### src/rtl/logic_gate_unit.sv
// Registered bit-wise AND / NAND / NOR of two operand vectors.
// One capture stage qualified by in_valid; asynchronous active-high reset.

module and_gate (
    output logic out,
    input  logic in1,
    input  logic in2
);
    assign out = in1 & in2;
endmodule

module nand_gate (
    output logic out,
    input  logic in1,
    input  logic in2
);
    assign out = ~(in1 & in2);
endmodule

module nor_gate (
    output logic out,
    input  logic in1,
    input  logic in2
);
    assign out = ~(in1 | in2);
endmodule

module logic_gate_unit #(
    parameter int WIDTH = 1
) (
    input  logic             clk,
    input  logic             rst,
    input  logic             in_valid,
    input  logic [WIDTH-1:0] a,
    input  logic [WIDTH-1:0] b,
    output logic [WIDTH-1:0] o_and,
    output logic [WIDTH-1:0] o_nand,
    output logic [WIDTH-1:0] o_nor,
    output logic             out_valid
);

    logic [WIDTH-1:0] and_bits;
    logic [WIDTH-1:0] nand_bits;
    logic [WIDTH-1:0] nor_bits;

    for (genvar i = 0; i < WIDTH; i++) begin : g_bit
        and_gate u_and (
            .out (and_bits[i]),
            .in1 (a[i]),
            .in2 (b[i])
        );
        nand_gate u_nand (
            .out (nand_bits[i]),
            .in1 (a[i]),
            .in2 (b[i])
        );
        nor_gate u_nor (
            .out (nor_bits[i]),
            .in1 (a[i]),
            .in2 (b[i])
        );
    end

    // All-zero reset state intentionally breaks nand == ~and; only valid data obeys it.
    always_ff @(posedge clk or posedge rst) begin
        if (rst) begin
            o_and     <= '0;
            o_nand    <= '0;
            o_nor     <= '0;
            out_valid <= 1'b0;
        end else begin
            out_valid <= in_valid;
            if (in_valid) begin
                o_and  <= and_bits;
                o_nand <= nand_bits;
                o_nor  <= nor_bits;
            end
        end
    end

endmodule

### config.mk
export PLATFORM = ihp-sg13g2
export DESIGN_NAME = logic_gate_unit
export DESIGN_NICKNAME = d
export VERILOG_FILES = /design/src/rtl/logic_gate_unit.sv
export SDC_FILE = /design/constraint.sdc
export NUM_CORES = 1
export LEC_CHECK = 0
export CORE_AREA = 18 18 81 84
export CTS_BUF_LIST = sg13g2_buf_8
export DETAILED_ROUTE_END_ITERATION = 7
export DIE_AREA = 0 0 99 102
export DONT_BUFFER_PORTS = 1
export PLACE_DENSITY = 0.3
export SYNTH_ARGS = -nofsm -noshare
export SYNTH_HDL_FRONTEND = slang
export SYNTH_HIERARCHICAL = 1
export SYNTH_SLANG_ARGS = --single-unit
### constraint.sdc
create_clock -name clk -period 0.8 [get_ports clk]
set_input_delay 0 -clock clk [delete_from_list [all_inputs] [get_ports clk]]
set_output_delay 0 -clock clk [all_outputs]
set_load 0.03 [all_outputs]
==> reports/metrics.yaml, run 1 <==
finish:
  areaGrowthSynthToFinish_pct: 30.4
  layout-drive-gt1-share_pct: 33.3
  nFillCells: 306
  multi_input_area_sq_um: 85.3
  nNetsFinal: 22
  layout.cells.non_filler: 15
  final_cell_area_sq_um: 374
  fin_util_pct: 9.32
  seqCellArea_sq_um: 196
  antenna_cells: 0
placement:
  io_buffers: 0
  finalWeightedCongestion: 0.477
  dpl.cell_count: 11
  dpl_cell_area_sq_um: 287
  pre_cts_slack_ps: 280
die:
  die_w_um: 99
  taps: 0
  num_io_pins: 9
  start_util_pct: 7.15
  core_area_sq_um: 4010
  die_y_um: 102
  rows: 17
  dieArea_sq_um: 10100
synth:
  syn-num-nets: 16
  synth_area_sq_um: 287
  ys_ff_latch: 4
  synth_cell_types: 6
  ys_warn_count: 6
  syn_area_per_cell_sq_um: 26.1
  netlist_instances: 11
  ys_seq_area_share_pct: 68.4
worst_setup_path:
  end_kind: "flip-flop"
  cp_slowest_cell: "dfrbpq_1"
  path_max_fanout: 2
  cp_num_buf_inv: 0
  crit_family: "flip-flops"
  worstSetupPathType: "flip-flop to flip-flop"
  cp-endpoint: "o_nand$_DFFE_PP0P_"
  worstSetupStartpointType: "flip-flop"
  r2r.worst_path.cells: 1
  rrSetupSlack_ps: 280
  crit_arrival_ps: 520
  worst_path_largest_cell_delay_ps: 270
  critPathLaunch: "o_nand$_DFFE_PP0P_"
  path_cells: "mux2_1"
  cp_num_cells: 1
  reg2reg_from: "o_nand$_DFFE_PP0P_"
  worstPathRequired_ps: 800
  timing.rr.end: "o_nand$_DFFE_PP0P_"
clock_tree:
  cts_resized: 0
  cts.htree.levels: 1
  cts_tree: "done"
  cts_buffers: 3
  clk_pin_slew_ps: 20
  cts_setup_buffers: 0
  cts_sinks: 4
  clk_latency_ps: 120
  cts_buffer_depth: 2
  cts_root_buf: "buf_8"
detailed_routing:
  dr.pass1.iters: 2
  wirelength_um: 617
  vias: 84
  wire_per_inst_um: 41.1
  drtAntennaViolNets: 0
  drc: 0
  drt_iter0_markers: 10
  routed_via_density: 5.60
sta:
  layout_min_cycle_time_ps: 523
  setup_slack_ps: 277
  holdWs_ps: 20.7
  rsz0062_at_grt: "false"
  finalSetupTns_ps: 0
  hold_violations: 0
  fmax_ghz: 1.91
  worst_slew_pin_slew_ps: 170
  post-route-period-util_pct: 65.3
  drv_fanout: 0
  finalSetupViolations: 0
  slew_headroom_pct: 93.2
  finalMaxSlewViolations: 0
  finalClockSkew_ps: 0
global_routing:
  grtUsageTotal_pct: 1.11
  grt_pass1_vias: 115
  grt_antenna_before_repair: 0
  grt_first_pass_wirelength_um: 950
  grt_max_degree: 5
  gr-total-overflow: 0
hold_path:
  min_path_type: "input port to flip-flop"
power:
  p_total_mw: 0.667
  p_per_area_nw_per_um2: 1790
  peakVddDrop_mv: 0.713
  leakagePower_nw: 228
outcome:
  status: "complete, no violations"
flow_run:
  maxCapViolations: 0
## placed cells by master, fill, tap and decap left out
master	n
dlygate4sd3_1	1
mux2_1	3
buf_8	3
dfrbpq_1	4
and2_1	1
nor2_2	1
inv_1	1
nand2_2	1
## cell usage after synthesis (all sizes together)
master | n | area [sq um]
nor2 | 1 | 10.9
mux2 | 3 | 54.4
inv | 1 | 5.44
and2 | 1 | 9.07
dfrbpq | 4 | 196
nand2 | 1 | 10.9
## flip-flops by register name (all words and copies together), names as in the netlist
signal / count
o_nor: 1
o_and: 1
out_valid: 1
o_nand: 1
## routing by layer
metal   vias up  wire [um]  GRT usage, %
Metal1       48          -             -
Metal2       36        159          1.88
Metal3        0        457          2.45
Metal4        0          0             0
Metal5        -          0             0
## final cells by class
class,count,share of cell area (%)
timing repair buffer,1,4.37
inverter,1,1.46
sequential,4,52.4
multi-input combinational,6,22.8
clock buffer,3,18.9
## worst min-delay path by stage
stage | startpoint | endpoint | slack [ps] | cells after the start
after global routing | in_valid | o_nor$_DFFE_PP0P_ | 20 | 1
after CTS | in_valid | o_and$_DFFE_PP0P_ | 20 | 1
after floorplan | in_valid | out_valid$_DFF_PP0_ | 30 | 0
final | in_valid | o_and$_DFFE_PP0P_ | 20 | 1
after global placement | in_valid | out_valid$_DFF_PP0_ | 40 | 0
after detailed placement | in_valid | out_valid$_DFF_PP0_ | 40 | 0
## power by group
group / internal, mW / switching, mW
combinational: 0.0132 / 0.00495
sequential: 0.284 / 0.0218
clock: 0.274 / 0.0693
total: 0.571 / 0.0961
## cell families after synthesis
logic type / after synthesis / share of synthesized area [%]
flops: 4 / 68.4
mux: 3 / 19.0
simple gates: 3 / 10.8
buf+inv: 1 / 1.90
## what timing repair did
item | 4_1_cts | 5_1_grt
endpoints found under the hold margin | 1 | 0
hold buffers | 1 | 0
endpoints found under the setup margin | 0 | 0
Note: power is estimated with default switching activity, not from simulation.
==> run 2, diff against run 1 <==
--- a/config.mk
+++ b/config.mk
@@ -5,6 +5,7 @@
 export SDC_FILE = /design/constraint.sdc
 export NUM_CORES = 1
 export LEC_CHECK = 0
+export ABC_AREA = 1
 export CORE_AREA = 18 18 81 84
 export CTS_BUF_LIST = sg13g2_buf_8
 export DETAILED_ROUTE_END_ITERATION = 7
==> run 2 against run 1 <==
Combinational power rose by 80%. Critical path type is now input port to flip-flop. Routed wire length rose by 9.1%. Worst setup slack improved by 12 ps. Total power rose by 1.3%. Core utilization rose by 1.9 points. Clock power barely moved.
==> reports/metrics.yaml, run 2 <==
finish:
  areaGrowthSynthToFinish_pct: 32.6
  final_common_cell: "nand2_2"
  nNetsFinal: 32  # +45%
  antenna_cells: 0  # unchanged
  final_cell_mix: "nand2_2 (8), dfrbpq_1 (4), nand2_1 (3), buf_8 (3), dlygate4sd3_1 (2)"
  layout.cells.non_filler: 25  # +10
  nFillCells: 304  # -0.65%
  layout-drive-gt1-share_pct: 56.0  # +23 points
sta:
  post-route-period-util_pct: 63.8  # -1.5 points
  layout_min_cycle_time_ps: 511  # -12.0 ps
  finalMaxSlewViolations: 0  # unchanged
  rsz0062_at_grt: "false"
  finalSetupViolations: 0  # unchanged
  fmax_ghz: 1.96  # +2.3%
  finalClockSkew_ps: 0  # unchanged
  finalSetupTns_ps: 0  # unchanged
  holdWs_ps: 0.905  # -19.8 ps
  drv_fanout: 0  # unchanged
  worst_slew_pin_slew_ps: 169  # -0.190 ps
  hold_violations: 0  # unchanged
  slew_headroom_pct: 93.2  # about the same
clock_tree:
  cts_sinks: 4  # unchanged
  cts_tree: "done"
  cts_root_buf: "buf_8"
  cts_resized: 0  # unchanged
  clk_pin_slew_ps: 20  # about the same
  cts_buffer_depth: 2  # unchanged
  cts_buffers: 3  # unchanged
  cts.htree.levels: 1  # unchanged
  clk_latency_ps: 120  # about the same
detailed_routing:
  drc: 0  # unchanged
  wire_per_inst_um: 26.9  # -35%
  drt_iter0_markers: 14  # +4
  drtAntennaViolNets: 0  # unchanged
  routed_via_density: 5.08  # -9.3%
  wirelength_um: 673  # +9.1%
  dr.pass1.iters: 2  # unchanged
  vias: 127  # +51%
placement:
  dpl.cell_count: 20  # +9
  hpwl_um: 559
  io_buffers: 0  # unchanged
  finalWeightedCongestion: 0.458  # -3.8%
global_routing:
  grt_antenna_before_repair: 0  # unchanged
  grt_pass1_vias: 167  # +45%
  metal3_usage_pct: 2.27  # -0.19 points
  gr-total-overflow: 0  # unchanged
  grtUsageTotal_pct: 1.25  # +0.15 points
  grt_max_degree: 5  # unchanged
  busiest_layer: "Metal2"
  metal4_usage_pct: 0  # unchanged
  grt_first_pass_wirelength_um: 1100  # +16%
  metal2_usage_pct: 2.77  # +0.89 points
die:
  num_io_pins: 9  # unchanged
  dieArea_sq_um: 10100  # unchanged
  die_y_um: 102  # unchanged
  die_w_um: 99  # unchanged
  core_area_sq_um: 4010  # unchanged
  taps: 0  # unchanged
  start_util_pct: 8.46  # +1.3 points
  rows: 17  # unchanged
power:
  peakVddDrop_mv: 6.42  # +800%
  p_per_area_nw_per_um2: 1500  # -16%
  p_total_mw: 0.676  # +1.3%
  leakagePower_nw: 225  # -1.7%
worst_setup_path:
  worst_path_largest_cell_delay_ps: 390  # +120 ps
  path_cells: "dlygate4sd3_1, inv_4, nand2_2, nand2_2"
  cp_num_buf_inv: 2  # +2
  path_max_fanout: 3  # +1
  worstPathRequired_ps: 800  # about the same
  worstSetupPathType: "input port to flip-flop"
  end_kind: "flip-flop"
  path_common_cell: "nand2_2"
  crit_family: "buffers and inverters"
  worstSetupStartpointType: "input port"
  crit_arrival_ps: 510  # about the same
  cp_slowest_cell: "dlygate4sd3_1"
synth:
  synth_top_area_cell: "dfrbpq_1"
  synth_top_area_share_pct: 57.8  # -11 points
  ys_ff_latch: 4  # unchanged
  syn-num-nets: 24  # +8
  synthTopCellsByArea: "dfrbpq_1 (58%), nand2_2 (26%), nand2_1 (6.4%), inv_4 (3.2%), nor2_2 (3.2%)"
  synth_most_common_cell: "nand2_2"
  ys_warn_count: 6  # unchanged
  syn_area_per_cell_sq_um: 17.9  # -31%
  synth_area_sq_um: 339  # +18%
  ys_seq_area_share_pct: 57.8  # -11 points
  synth_common_cells: "nand2_2 (8), dfrbpq_1 (4), nand2_1 (3)"
  synth_cell_types: 7  # +1
  netlist_instances: 19  # +8
  synth_flop_cell: "dfrbpq_1"
hold_path:
  min_path_type: "input port to flip-flop"
flow_run:
  maxCapViolations: 0  # unchanged
outcome:
  status: "complete, no violations"
run 2: cell count changes in the layout (fill, tap and decap cells not counted), sizes merged:
cell,previous run,this run
inv,1,3
and2,1,0
nand2,1,11
buf,3,4
dlygate4sd3,1,2
mux2,3,0
run 2: path summary, 6_finish.rpt:
check | start | endpoint | slack [ps] | depth (start not counted)
worst max-delay path | in_valid | o_nand$_DFFE_PP0P_ | 290 | 4
worst min-delay path | in_valid | o_nor$_DFFE_PP0P_ | 0.9 | 2
worst max register to register | o_nor$_DFFE_PP0P_ | o_nor$_DFFE_PP0P_ | 300 | 2
worst min register to register | o_and$_DFFE_PP0P_ | o_and$_DFFE_PP0P_ | 290 | 2
max in group asynchronous | rst | o_and$_DFFE_PP0P_ | 690 | 1
min in group asynchronous | rst | o_nand$_DFFE_PP0P_ | 90 | 1
run 2: where the power goes:
part	switching (mW)	internal [mW]	total, mW
combinational	0.0174	0.0153	0.0327
sequential	0.0166	0.284	0.301
clock	0.0687	0.274	0.343
run 2: per-layer routing:
metal / vias up / wire, um
Metal5: - / 0
Metal1: 71 / -
Metal3: 0 / 370
Metal2: 56 / 303
Metal4: 0 / 0
run 2: timing repair:
| item | 4_1_cts | 5_1_grt |
|---|---|---|
| hold buffers | 2 | 0 |
| endpoints found under the hold margin | 3 | 0 |
| setup buffers | 0 | 0 |
run 2: cell type report:
| type | instances | area (sq um) | share of cell area (%) |
|---|---|---|---|
| Clock buffer | 3 | 70.8 | 15.7 |
| Inverter | 3 | 23.6 | 5.24 |
| Multi-Input combinational cell | 12 | 120 | 26.6 |
| Sequential cell | 4 | 196 | 43.5 |
| Timing Repair Buffer | 3 | 39.9 | 8.87 |
run 2: cells by family after synthesis:
logic type | Yosys count | share of synthesized area, %
flip-flops | 4 | 57.8
AND/OR/NAND/NOR | 12 | 35.3
buffers and inverters | 3 | 6.95
run 2: metrics by stage:
stage | util, % | worst slack [ps] | cell area, sq um
floorplan | - | 330 | 339
global placement | 8.64 | 294 | 347
detailed placement | 8.64 | 296 | 347
CTS | 11.2 | 281 | 450
global route | 11.2 | 265 | 450
finish | 11.2 | 289 | 450
